### src/rtl/ctrl_pkg.sv
// Shared encodings for the multicycle CPU controller: states, opcode classes, select codes.
// CTRL_ILLEGAL_TRAP_EN adds the HALT state used to trap illegal opcode classes.
package ctrl_pkg;

    typedef enum logic [3:0] {
        StIdle,
        StFetch,
        StDecode,
        StExecR,
        StExecI,
        StAddr,
        StMemRd,
        StWbAlu,
        StWbMem,
        StStore,
        StBranch,
        StJump
`ifdef CTRL_ILLEGAL_TRAP_EN
        , StHalt
`endif
    } state_e;

    localparam int unsigned STATE_W = 4;

    // Opcode[5:3] instruction classes
    localparam logic [2:0] OP_RTYPE = 3'b000;
    localparam logic [2:0] OP_ITYPE = 3'b001;
    localparam logic [2:0] OP_LW    = 3'b010;
    localparam logic [2:0] OP_SW    = 3'b011;
    localparam logic [2:0] OP_BEQ   = 3'b100;
    localparam logic [2:0] OP_J     = 3'b101;

    localparam logic [2:0] ALU_ADD = 3'b010;
    localparam logic [2:0] ALU_SUB = 3'b011;

    localparam logic [1:0] SRCB_REG = 2'b00;
    localparam logic [1:0] SRCB_ONE = 2'b01;
    localparam logic [1:0] SRCB_IMM = 2'b10;

    localparam logic [1:0] PCSRC_ALU    = 2'b00;
    localparam logic [1:0] PCSRC_ALUOUT = 2'b01;
    localparam logic [1:0] PCSRC_JUMP   = 2'b10;

    typedef struct packed {
        logic [2:0] alu_op;
        logic       alu_src_a;
        logic [1:0] alu_src_b;
        logic       mem_to_reg;
        logic [1:0] pc_source;
        logic       ir_write;
        logic       mem_write;
        logic       pc_write;
        logic       pc_write_cond;
        logic       reg_write;
        logic       instr_done;
        logic       halted;
    } ctrl_out_t;

    localparam int unsigned CTRL_W = $bits(ctrl_out_t);

    function automatic logic op_is_legal(input logic [2:0] cls);
        return (cls <= OP_J);
    endfunction

endpackage

### src/rtl/control_out_decode.sv
// Moore output decode: state (plus ALU function bits in EXEC states) -> datapath controls.
// halted can only assert when CTRL_ILLEGAL_TRAP_EN builds the HALT state.
module control_out_decode
    import ctrl_pkg::*;
(
    input  logic [STATE_W-1:0] state,
    input  logic [2:0]         alu_func,
    output logic [CTRL_W-1:0]  ctrl
);

    ctrl_out_t o;

    always_comb begin
        o = '0;
        case (state_e'(state))
            StFetch: begin
                o.alu_op    = ALU_ADD;
                o.alu_src_b = SRCB_ONE;
                o.pc_write  = 1'b1;
                o.ir_write  = 1'b1;
            end
            // branch target computed early so BRANCH only needs the compare
            StDecode: begin
                o.alu_op    = ALU_ADD;
                o.alu_src_b = SRCB_IMM;
            end
            StExecR: begin
                o.alu_op    = alu_func;
                o.alu_src_a = 1'b1;
                o.alu_src_b = SRCB_REG;
            end
            StExecI: begin
                o.alu_op    = alu_func;
                o.alu_src_a = 1'b1;
                o.alu_src_b = SRCB_IMM;
            end
            StAddr: begin
                o.alu_op    = ALU_ADD;
                o.alu_src_a = 1'b1;
                o.alu_src_b = SRCB_IMM;
            end
            StWbAlu: begin
                o.reg_write  = 1'b1;
                o.instr_done = 1'b1;
            end
            StWbMem: begin
                o.mem_to_reg = 1'b1;
                o.reg_write  = 1'b1;
                o.instr_done = 1'b1;
            end
            StStore: begin
                o.mem_write  = 1'b1;
                o.instr_done = 1'b1;
            end
            StBranch: begin
                o.alu_op        = ALU_SUB;
                o.alu_src_a     = 1'b1;
                o.alu_src_b     = SRCB_REG;
                o.pc_source     = PCSRC_ALUOUT;
                o.pc_write_cond = 1'b1;
                o.instr_done    = 1'b1;
            end
            StJump: begin
                o.pc_write   = 1'b1;
                o.pc_source  = PCSRC_JUMP;
                o.instr_done = 1'b1;
            end
`ifdef CTRL_ILLEGAL_TRAP_EN
            StHalt: begin
                o.halted = 1'b1;
            end
`endif
            default: ; // IDLE, MEM_RD: everything low
        endcase
    end

    assign ctrl = o;

endmodule

### src/rtl/multicycle_control.sv
// Multicycle CPU controller: state register and opcode dispatch feeding control_out_decode.
// Define CTRL_ILLEGAL_TRAP_EN to halt on illegal opcode classes instead of treating them as NOP.
module multicycle_control
    import ctrl_pkg::*;
(
    input  logic       clk,
    input  logic       reset,
    input  logic [5:0] Opcode,
    output logic [2:0] ALUOp,
    output logic       ALUSrcA,
    output logic [1:0] ALUSrcB,
    output logic       MemToReg,
    output logic [1:0] PCSource,
    output logic       IRWrite,
    output logic       MemWrite,
    output logic       PCWrite,
    output logic       PCWriteCond,
    output logic       RegWrite,
    output logic       instr_done,
    output logic       halted
);

    state_e state_q, state_d;
    // Holds IDLE through the first edge after reset release so FETCH lands on the second edge.
    logic   armed_q;

    always_ff @(posedge clk or negedge reset) begin
        if (!reset) begin
            state_q <= StIdle;
            armed_q <= 1'b0;
        end else begin
            state_q <= state_d;
            armed_q <= 1'b1;
        end
    end

    always_comb begin
        state_d = state_q;
        case (state_q)
            StIdle:   if (armed_q) state_d = StFetch;
            StFetch:  state_d = StDecode;
            StDecode: begin
                case (Opcode[5:3])
                    OP_RTYPE:     state_d = StExecR;
                    OP_ITYPE:     state_d = StExecI;
                    OP_LW, OP_SW: state_d = StAddr;
                    OP_BEQ:       state_d = StBranch;
                    OP_J:         state_d = StJump;
`ifdef CTRL_ILLEGAL_TRAP_EN
                    default:      state_d = StHalt;
`else
                    default:      state_d = StFetch;
`endif
                endcase
            end
            StExecR, StExecI: state_d = StWbAlu;
            StAddr:   state_d = (Opcode[5:3] == OP_LW) ? StMemRd : StStore;
            StMemRd:  state_d = StWbMem;
            StWbAlu, StWbMem, StStore, StBranch, StJump: state_d = StFetch;
`ifdef CTRL_ILLEGAL_TRAP_EN
            StHalt:   state_d = StHalt;
`endif
            default:  state_d = StIdle;
        endcase
    end

    logic [CTRL_W-1:0] ctrl_vec;
    ctrl_out_t         ctrl;

    control_out_decode u_decode (
        .state    (state_q),
        .alu_func (Opcode[2:0]),
        .ctrl     (ctrl_vec)
    );

    assign ctrl        = ctrl_out_t'(ctrl_vec);
    assign ALUOp       = ctrl.alu_op;
    assign ALUSrcA     = ctrl.alu_src_a;
    assign ALUSrcB     = ctrl.alu_src_b;
    assign MemToReg    = ctrl.mem_to_reg;
    assign PCSource    = ctrl.pc_source;
    assign IRWrite     = ctrl.ir_write;
    assign MemWrite    = ctrl.mem_write;
    assign PCWrite     = ctrl.pc_write;
    assign PCWriteCond = ctrl.pc_write_cond;
    assign RegWrite    = ctrl.reg_write;
    assign instr_done  = ctrl.instr_done;
    assign halted      = ctrl.halted;

endmodule
### config.mk
export PLATFORM = asap7
export DESIGN_NAME = multicycle_control
export DESIGN_NICKNAME = d
export VERILOG_FILES = /design/src/rtl/ctrl_pkg.sv /design/src/rtl/control_out_decode.sv /design/src/rtl/multicycle_control.sv
export SDC_FILE = /design/constraint.sdc
export NUM_CORES = 1
export LEC_CHECK = 0
export ABC_CLOCK_PERIOD_IN_PS = 230
export BUFFER_PORTS_ARGS = -buffer_cell BUFx4_ASAP7_75t_R
export CORE_AREA = 1.2 1.2 5.5 5.7
export CORNER = BC
export DETAILED_ROUTE_END_ITERATION = 16
export DIE_AREA = 0 0 6.7 6.9
export MAX_ROUTING_LAYER = M5
export PLACE_DENSITY_LB_ADDON = 0.3
export REMOVE_ABC_BUFFERS = 1
export SYNTH_ARGS = -nofsm -noshare
export SYNTH_HDL_FRONTEND = slang
export SYNTH_HIERARCHICAL = 1
export SYNTH_MINIMUM_KEEP_SIZE = 0
export SYNTH_SLANG_ARGS = --single-unit
### constraint.sdc
# times in ps, capacitances in fF
create_clock -name clk -period 230 [get_ports clk]
set_input_delay 34.5 -clock clk [delete_from_list [all_inputs] [get_ports clk]]
set_output_delay 34.5 -clock clk [all_outputs]
set_load 5 [all_outputs]
==> results of run 1 <==
state kept, by name, indices dropped and copies added (netlist names):
signal and cells:
state_q 4, armed_q 1
worst paths after layout:
kind                            startpoint  slack [ps]  cells after the start         end
worst max-delay path            state_q[1]           7                      6    ALUOp[0]
worst min-delay path                 reset           5                      1  state_q[3]
worst max register to register  state_q[0]          75                      4  state_q[0]
worst min register to register  state_q[3]          63                      2  state_q[1]
max in group asynchronous            reset         213                      1  state_q[1]
min in group clk                 Opcode[5]          47                      3  state_q[3]
layout by cell type, fill, tap and decap left out:
master and count:
AND2x4 2, INVx4 2, OR4x1 2, INVx5 2, BUFx3 3, BUFx2 4
XOR2x2 1, INVx1 5, XNOR2x2 2, OA211x2 3, TIELOx1 1, AO21x1 3
OAI21x1 1, BUFx4 22, OA21x2 5, AND3x1 7, AND5x1 1, AO32x1 3
AND4x1 1, OR3x1 3, NOR2x1 1, AO221x1 1, OA31x2 1, NAND2x1 6
AOI21x1 2, INVx3 1, INVx2 2, DFFASRHQNx1 5, AO22x1 1, NOR3x1 1
TIEHIx1 6, AND2x2 1
stage by stage:
stage,power [mW],worst slack [ps],utilization,area [µm²]
global route,0.5800,0.7486,0.6579,11.97
global placement,0.5144,28.09,0.6354,11.56
detailed placement,0.5151,26.51,0.6354,11.56
CTS,0.5567,0.4943,0.6563,11.94
finish,0.5555,7.500,0.6579,11.97
floorplan,0.3974,32.12,-,8.209
kinds of logic (layout without fill, tap and decap cells):
| kind of cell | Yosys count | count (layout) | synth area share |
|---|---|---|---|
| buffers and inverters | 18 | 41 | 0.1565 |
| AND/OR/NAND/NOR | 25 | 25 | 0.2857 |
| XOR/XNOR | 3 | 3 | 0.05612 |
| flip-flops | 5 | 5 | 0.2211 |
| AO/OA/AOI/OAI | 20 | 20 | 0.2704 |
| other | 2 | 7 | 0.01020 |
area by class of cell:
class,count,area share
multi-input combinational,48,0.4385
timing repair buffer,25,0.2095
sequential,5,0.1583
tap,32,0.07795
inverter,12,0.06577
tie,7,0.02558
clock buffer,4,0.02436
per-layer routing:
metal  global-route usage  part of all wire  up-vias
M7                      -                 0        -
M6                      -                 0        0
M5                0.03714             0.091        0
M4               0.009434             0.055       19
M3                0.08261              0.47       43
M2                 0.1194              0.37      365
M1                      -                 -      300
repair_timing:
action	4_1_cts	5_1_grt
endpoints found under the setup margin	1	3
hold endpoints to repair	0	0
resized for setup	0	2
setup buffers	1	0
power by group:
group	internal [mW]	switching (mW)
sequential	0.0511	0.0180
combinational	0.214	0.236
clock	0.0228	0.0137
total	0.288	0.268
==> reports/metrics.cfg, run 1 <==
[critical_path]
cpMostUsedCell=AO32x1
critPathBufInv=3
crit_slowest_cell=DFFASRHQNx1
crit_path_max_incr_delay_ps=51
path_cells=INVx5 > INVx4 > AND2x4 > AO32x1 > AO32x1 > BUFx4
path_max_fanout=15
crit_arrival_ps=188
crit_family=flip-flops
startpoint_type=register
required_ps=196
path_class=reg -> out
setup.worst_path.end_class=output pin

[yosys]
ys.warnings.count=33
ys.flop_type=DFFASRHQNx1
syn_area_um2=8.573
synth_area_leaders=DFFASRHQNx1, AND3x1, NAND2x1, OA21x2, AO32x1
async_reset_ff_frac=1.000
ys_ff_latch=5
seq_area_frac_synth=0.2211
synthCells=73
yosys.area.top_type_share=0.2211
synth_most_common_cell=AND3x1
synth.distinct_cells=30
syn_area_per_cell_um2=0.1174
yosysTopAreaCell=DFFASRHQNx1
synthTopCellsByCount=AND3x1, INVx1, NAND2x1

[power]
vdd_drop_max_mv=9.857
p_per_area_mw_per_mm2=46410
p_leak_nw=7.043

[clocking]
tritoncts=built
cts_root_buf=BUFx2
clkSinkCount=5
cts_buffer_depth=2
clk_latency_ps=27
ctsHoldBuffers=0
cts.htree.levels=1
cts.clk_slew.worst_paths_ps=10
cts_buffers=3

[drt]
drc=0
wl_per_cell_um=1.233
m2Wirelength_um=61
firstDrtPassIters=3
drtIter0Drc=36
drtAntennaViolNets=0
route.m4.wl_um=9
viasPerCell=5.466
num_vias=727
routed_wl_um=164
routed-wl-m3_um=77

[floorplan]
die_h_um=6.900
pin_count=24
die_area_um2=46.23
initial_utilization=0.4711
rows=16
core_area_um2=18.20
dieWidth_um=6.700

[final_layout]
nets=110
area_delta_synth_final_pct=39.63
seq_area_um2=1.895
drive_gt1_frac=0.5050
antennaDiodeCount=0
multi_input_area_um2=5.249
fill_cells=112
stdcell_count=133

[grt]
grt_pass1_vias=708
grt_pass1_wl_um=303
grt_start_max_net_pins=16
gr-total-overflow=0
track_usage=0.06545

[sta]
worst_pin_slew_ps=46.21
period_share=0.9674
hold_violations=0
hold_ws_ps=4.586
relSlewSlack=0.8556
min_period_ps=222.5
setup_viol=0
timing.fmax_mhz=4494
fin_worst_skew_ps=1.743
rsz0062_at_grt=false
setup_tns_ps=0
final_max_slew_viol_count=0

[flow_run]
cap_violations=0

[min_path]
hold_class=in -> async

[placed_design]
portBuffers=22
gp_congestion=0.4722
post-dp-hpwl_um=136.5
dp_cells=128

[outcome]
outcome=complete, no violations

(Power assumes the default switching activity.)
==> run 2: changes to the inputs <==
--- a/constraint.sdc
+++ b/constraint.sdc
@@ -4,2 +4,2 @@
 set_output_delay 34.5 -clock clk [all_outputs]
-set_load 5 [all_outputs]
+set_load 0.5 [all_outputs]
==> reports/metrics.cfg, run 2 (synthesis gave the netlist of run 1 again) <==
[grt]
gr-total-overflow=0  ; unchanged
grt_start_max_net_pins=16  ; unchanged
use_m3=0.08059  ; was 0.08261
grt_pass1_wl_um=283  ; was 303 µm
grt.m4_usage=0.01604  ; was 0.009434
track_usage=0.06011  ; was 0.06545
m2_usage=0.1037  ; was 0.1194
grt-busiest-layer=M2  ; unchanged
grt_pass1_vias=665  ; was 708

[critical_path]
crit_path_max_incr_delay_ps=45  ; was 51 ps
startpoint_type=register  ; unchanged
path_cells=INVx2 > INVx4 > AND2x4 > AO32x1 > AO32x1 > BUFx4  ; was INVx5 > INVx4 > AND2x4 > AO32x1 > AO32x1 > BUFx4
crit_family=buffers and inverters  ; was flip-flops
ff2ff_setup_slack_ps=76  ; was 75 ps
setup.worst_path.end_class=output pin  ; unchanged
path_max_fanout=11  ; was 15
crit_slowest_cell=DFFASRHQNx1  ; unchanged
path_class=reg -> out  ; unchanged
required_ps=196  ; about the same
cpMostUsedCell=AO32x1  ; unchanged
critPathBufInv=3  ; unchanged
crit_arrival_ps=190  ; was 188 ps

[final_layout]
largest_reg_flops=4  ; unchanged
nets=110  ; unchanged
antennaDiodeCount=0  ; unchanged
fill_cells=107  ; was 112
reg_top3=state_q x4, armed_q x1  ; unchanged
stdcell_count=133  ; unchanged
final_cell_mix=BUFx4, AND3x1, NAND2x1, TIEHIx1  ; unchanged
layout_commonest_cell=BUFx4  ; unchanged
drive_gt1_frac=0.5050  ; unchanged
top_register=state_q  ; unchanged
area_delta_synth_final_pct=41.33  ; was 39.63%

[power]
seq_power_share=0.138  ; was 0.124
p_clk_frac=0.123  ; was 0.066
vdd_drop_max_mv=11.32  ; was 9.857 mV
p_sw_mw=0.1898  ; was 0.2680 mW
p_per_area_mw_per_mm2=41150  ; was 46410 mW/mm²
internal-power_mw=0.3088  ; was 0.2875 mW
p_leak_nw=7.214  ; was 7.043 nW
swShare=0.3806  ; was 0.4824
comb_power_share=0.739  ; was 0.810

[drt]
num_vias=733  ; was 727
routed_wl_um=162  ; was 164 µm
wl_per_cell_um=1.218  ; was 1.233 µm
firstDrtPassIters=2  ; was 3
drtAntennaViolNets=0  ; unchanged
drtIter0Drc=21  ; was 36
viasPerCell=5.511  ; was 5.466
drc=0  ; unchanged

[sta]
period_share=0.9769  ; was 0.9674
setup_tns_ps=0  ; unchanged
fin_worst_skew_ps=1.664  ; was 1.743 ps
hold_violations=0  ; unchanged
worst_pin_slew_ps=45.67  ; was 46.21 ps
setup_viol=0  ; unchanged
final_max_slew_viol_count=0  ; unchanged
rsz0062_at_grt=false  ; unchanged
min_period_ps=224.7  ; was 222.5 ps
relSlewSlack=0.8573  ; was 0.8556
timing.fmax_mhz=4451  ; was 4494 MHz

[floorplan]
core_area_um2=18.20  ; unchanged
dieWidth_um=6.700  ; unchanged
die_h_um=6.900  ; unchanged
rows=16  ; unchanged
initial_utilization=0.4711  ; unchanged
pin_count=24  ; unchanged
die_area_um2=46.23  ; unchanged

[placed_design]
gp_congestion=0.4729  ; was 0.4722
post-dp-hpwl_um=135.2  ; was 136.5 µm
dp_cells=128  ; unchanged
portBuffers=22  ; unchanged

[clocking]
cts.htree.levels=1  ; unchanged
ctsHoldBuffers=0  ; unchanged
cts_buffers=3  ; unchanged
clkSinkCount=5  ; unchanged
cts_root_buf=BUFx2  ; unchanged
tritoncts=built  ; unchanged
cts_buffer_depth=2  ; unchanged
cts.clk_slew.worst_paths_ps=10  ; about the same
clk_latency_ps=27  ; about the same

[outcome]
outcome=complete, no violations  ; unchanged

[min_path]
hold_class=in -> async  ; unchanged

[flow_run]
cap_violations=0  ; unchanged

## run 2: cell type report
| class | count | area, µm² | area share |
|---|---|---|---|
| multi-input combinational | 48 | 5.249 | 0.4332 |
| inverter | 12 | 0.7727 | 0.06378 |
| tie | 7 | 0.3062 | 0.02527 |
| tap | 32 | 0.9331 | 0.07702 |
| sequential | 5 | 1.895 | 0.1564 |
| timing repair buffer | 25 | 2.508 | 0.2070 |
| clock buffer | 4 | 0.4520 | 0.03730 |
## run 2: worst paths after layout
check	from	endpoint	cells after the start
max	state_q[2]	ALUOp[0]	6
max reg2reg	state_q[0]	state_q[0]	4
min reg2reg	state_q[3]	state_q[1]	2
min in group clk	Opcode[5]	state_q[3]	3
max in group asynchronous	reset	state_q[0]	1
min	reset	state_q[1]	1
## run 2: through the flow
step           hold slack [ps]  power (mW)  area [µm²]    util  setup slack (ps)
2_1_floorplan            17.60      0.3174       8.209       -             44.74
3_3_place_gp             34.81      0.4340       11.56  0.6354             32.33
3_5_place_dp             34.98      0.4345       11.56  0.6354             31.49
4_1_cts                  3.915      0.4962       12.01  0.6603             1.312
5_1_grt                  2.520      0.5211       12.12  0.6659            0.3698
6_report                 4.052      0.4986       12.12  0.6659             5.318
## run 2: metal layers
layer	part of all wire	routed length [µm]	vias to the layer above
M1	-	-	300
M2	0.38	61	371
M3	0.47	76	45
M4	0.080	13	17
M5	0.074	12	0
M6	0	0	0
M7	0	0	-
## run 2: timing repair
item | 4_1_cts | 5_1_grt
resized for setup | 0 | 1
setup endpoints to repair | 0 | 3
setup buffers | 0 | 1
endpoints found under the hold margin | 0 | 0
## run 2: power by group through the flow
| stage | logic [mW] | clock network [mW] | registers [mW] |
|---|---|---|---|
| 2_1_floorplan | 0.242 | 0 | 0.0757 |
| 3_3_place_gp | 0.363 | 0 | 0.0707 |
| 3_5_place_dp | 0.363 | 0 | 0.0710 |
| 4_1_cts | 0.364 | 0.0615 | 0.0703 |
| 5_1_grt | 0.388 | 0.0636 | 0.0696 |
| 6_report | 0.369 | 0.0613 | 0.0686 |
==> run 3: changes to the inputs <==
- ABC_CLOCK_PERIOD_IN_PS: 230 -> 280
- CORE_AREA: 1.2 1.2 5.5 5.7 -> 1.2 1.2 5.4 5.6
- DIE_AREA: 0 0 6.7 6.9 -> 0 0 6.6 6.8
- GPL_TIMING_DRIVEN: unset -> 0
- clock period: 230 -> 280 ps (I/O delays scaled with it)
==> reports/metrics.cfg, run 3 (synthesis gave the netlist of run 1 again) <==
[outcome]
outcome=complete, no violations  ; unchanged

[final_layout]
final_cell_mix=BUFx4, AND3x1, INVx1, NAND2x1, TIEHIx1  ; was BUFx4, AND3x1, NAND2x1, TIEHIx1
drive_gt1_frac=0.4796  ; was 0.5050
largest_reg_flops=4  ; unchanged
top_register=state_q  ; unchanged
fill_cells=101  ; was 107
antennaDiodeCount=0  ; unchanged
reg_top3=state_q x4, armed_q x1  ; unchanged
nets=107  ; was 110
final_area_um2=11.62  ; was 12.12 µm²
area_delta_synth_final_pct=35.55  ; was 41.33%
layout_commonest_cell=BUFx4  ; unchanged

[power]
seq_power_share=0.168  ; was 0.138
p_sw_mw=0.1566  ; was 0.1898 mW
p_leak_nw=6.734  ; was 7.214 nW
internal-power_mw=0.2254  ; was 0.3088 mW
p_per_area_mw_per_mm2=32870  ; was 41150 mW/mm²
p_clk_frac=0.080  ; was 0.123
vdd_drop_max_mv=6.496  ; was 11.32 mV
swShare=0.4099  ; was 0.3806
comb_power_share=0.753  ; was 0.739

[critical_path]
required_ps=238  ; was 196 ps
ff2ff_path_depth=4  ; unchanged
setup.worst_path.end_class=output pin  ; unchanged
path_class=reg -> out  ; unchanged
crit_arrival_ps=217  ; was 190 ps
crit_slowest_cell=DFFASRHQNx1  ; unchanged
crit_path_max_incr_delay_ps=55  ; was 45 ps
path_cells=INVx1 > INVx1 > AO32x1 > AO32x1 > BUFx4  ; was INVx2 > INVx4 > AND2x4 > AO32x1 > AO32x1 > BUFx4
startpoint_type=register  ; unchanged
path_max_fanout=9  ; was 11

[sta]
hold_ws_ps=12.10  ; was 4.052 ps
period_share=0.9263
fin_worst_skew_ps=1.271  ; was 1.664 ps
timing.fmax_mhz=3855
worst_pin_slew_ps=60.62  ; was 45.67 ps
final_max_slew_viol_count=0  ; unchanged
hold_violations=0  ; unchanged
setup_tns_ps=0  ; unchanged
min_period_ps=259.4
setup_viol=0  ; unchanged
rsz0062_at_grt=false  ; unchanged
setup_ws_ps=20.63  ; was 5.318 ps
relSlewSlack=0.8106  ; was 0.8573

[clocking]
cts.htree.levels=1  ; unchanged
cts_repair_resize_count=0  ; unchanged
cts_buffer_depth=2  ; unchanged
ctsHoldBuffers=0  ; unchanged
clkSinkCount=5  ; unchanged
cts_setup_buffers=0  ; unchanged
cts_buffers=3  ; unchanged
clk_latency_ps=27  ; about the same
cts.clk_slew.worst_paths_ps=10  ; about the same
cts_root_buf=BUFx2  ; unchanged
tritoncts=built  ; unchanged

[grt]
grt_pass1_vias=687  ; was 665
gr-total-overflow=0  ; unchanged
track_usage=0.06719  ; was 0.06011
grt_pass1_wl_um=290  ; was 283 µm
grt_start_max_net_pins=16  ; unchanged

[floorplan]
initial_utilization=0.5091  ; was 0.4711
core_area_um2=16.84  ; was 18.20 µm²
pin_count=24  ; unchanged
die_area_um2=44.88  ; was 46.23 µm²
rows=15  ; was 16
dieWidth_um=6.600  ; was 6.700 µm
die_h_um=6.800  ; was 6.900 µm

[flow_run]
cap_violations=0  ; unchanged

[placed_design]
gp_congestion=0.5212  ; was 0.4729
place_ws_ps=55.40  ; was 31.49 ps
post-dp-hpwl_um=143.4  ; was 135.2 µm
place_area_um2=11.33  ; was 11.56 µm²
portBuffers=22  ; unchanged

[drt]
viasPerCell=5.977  ; was 5.511
drc=0  ; unchanged
drtIter0Drc=23  ; was 21
routed_wl_um=180  ; was 162 µm
drtAntennaViolNets=0  ; unchanged
wl_per_cell_um=1.406  ; was 1.218 µm
firstDrtPassIters=2  ; unchanged
num_vias=765  ; was 733

[min_path]
hold_class=in -> async  ; unchanged

-- run 3: worst paths after layout --
check	from	endpoint	slack [ps]
setup / recovery	state_q[3]	ALUOp[0]	21
min in group clk	Opcode[5]	state_q[3]	55
hold / removal	reset	state_q[3]	12
setup reg to reg	state_q[2]	state_q[0]	114
hold reg to reg	state_q[3]	state_q[1]	59
max in group asynchronous	reset	state_q[1]	257
-- run 3: critical path: cells and delay by family, from the launching register on --
| family | cells | cell delay, ps |
|---|---|---|
| DFF | 1 | 55 |
| buffers and inverters | 3 | 86 |
| AOI/OAI and AO/OA | 2 | 46 |
-- run 3: layout make-up --
cell class | instances | area, µm² | area share
inverters | 12 | 0.7582 | 0.06524
repair buffers | 22 | 2.245 | 0.1932
tie cells | 7 | 0.3062 | 0.02635
multi-input cells | 48 | 5.249 | 0.4517
well taps | 30 | 0.8748 | 0.07528
flip-flops and latches | 5 | 1.895 | 0.1631
clock buffers | 4 | 0.2916 | 0.02509
-- run 3: power groups by stage --
stage / Combinational (mW) / Clock, mW / Sequential, mW
after global placement: 0.284 / 0 / 0.0644
after floorplan: 0.199 / 0 / 0.0622
after detailed placement: 0.287 / 0 / 0.0644
after CTS: 0.288 / 0.0305 / 0.0639
final: 0.287 / 0.0305 / 0.0640
after global routing: 0.302 / 0.0321 / 0.0649
-- run 3: stage by stage --
step	total power [mW]	utilization	std cells
after floorplan	0.2607	-	72
after global placement	0.3488	0.6727	124
after detailed placement	0.3515	0.6727	124
after CTS	0.3820	0.6900	128
after global routing	0.3989	0.6900	128
final	0.3820	0.6900	128
-- run 3: metal layers --
layer	track usage	wire length (µm)
M2	0.09415	55
M6	-	0
M7	-	0
M3	0.1044	90
M4	0.02093	19
M5	0.03427	15
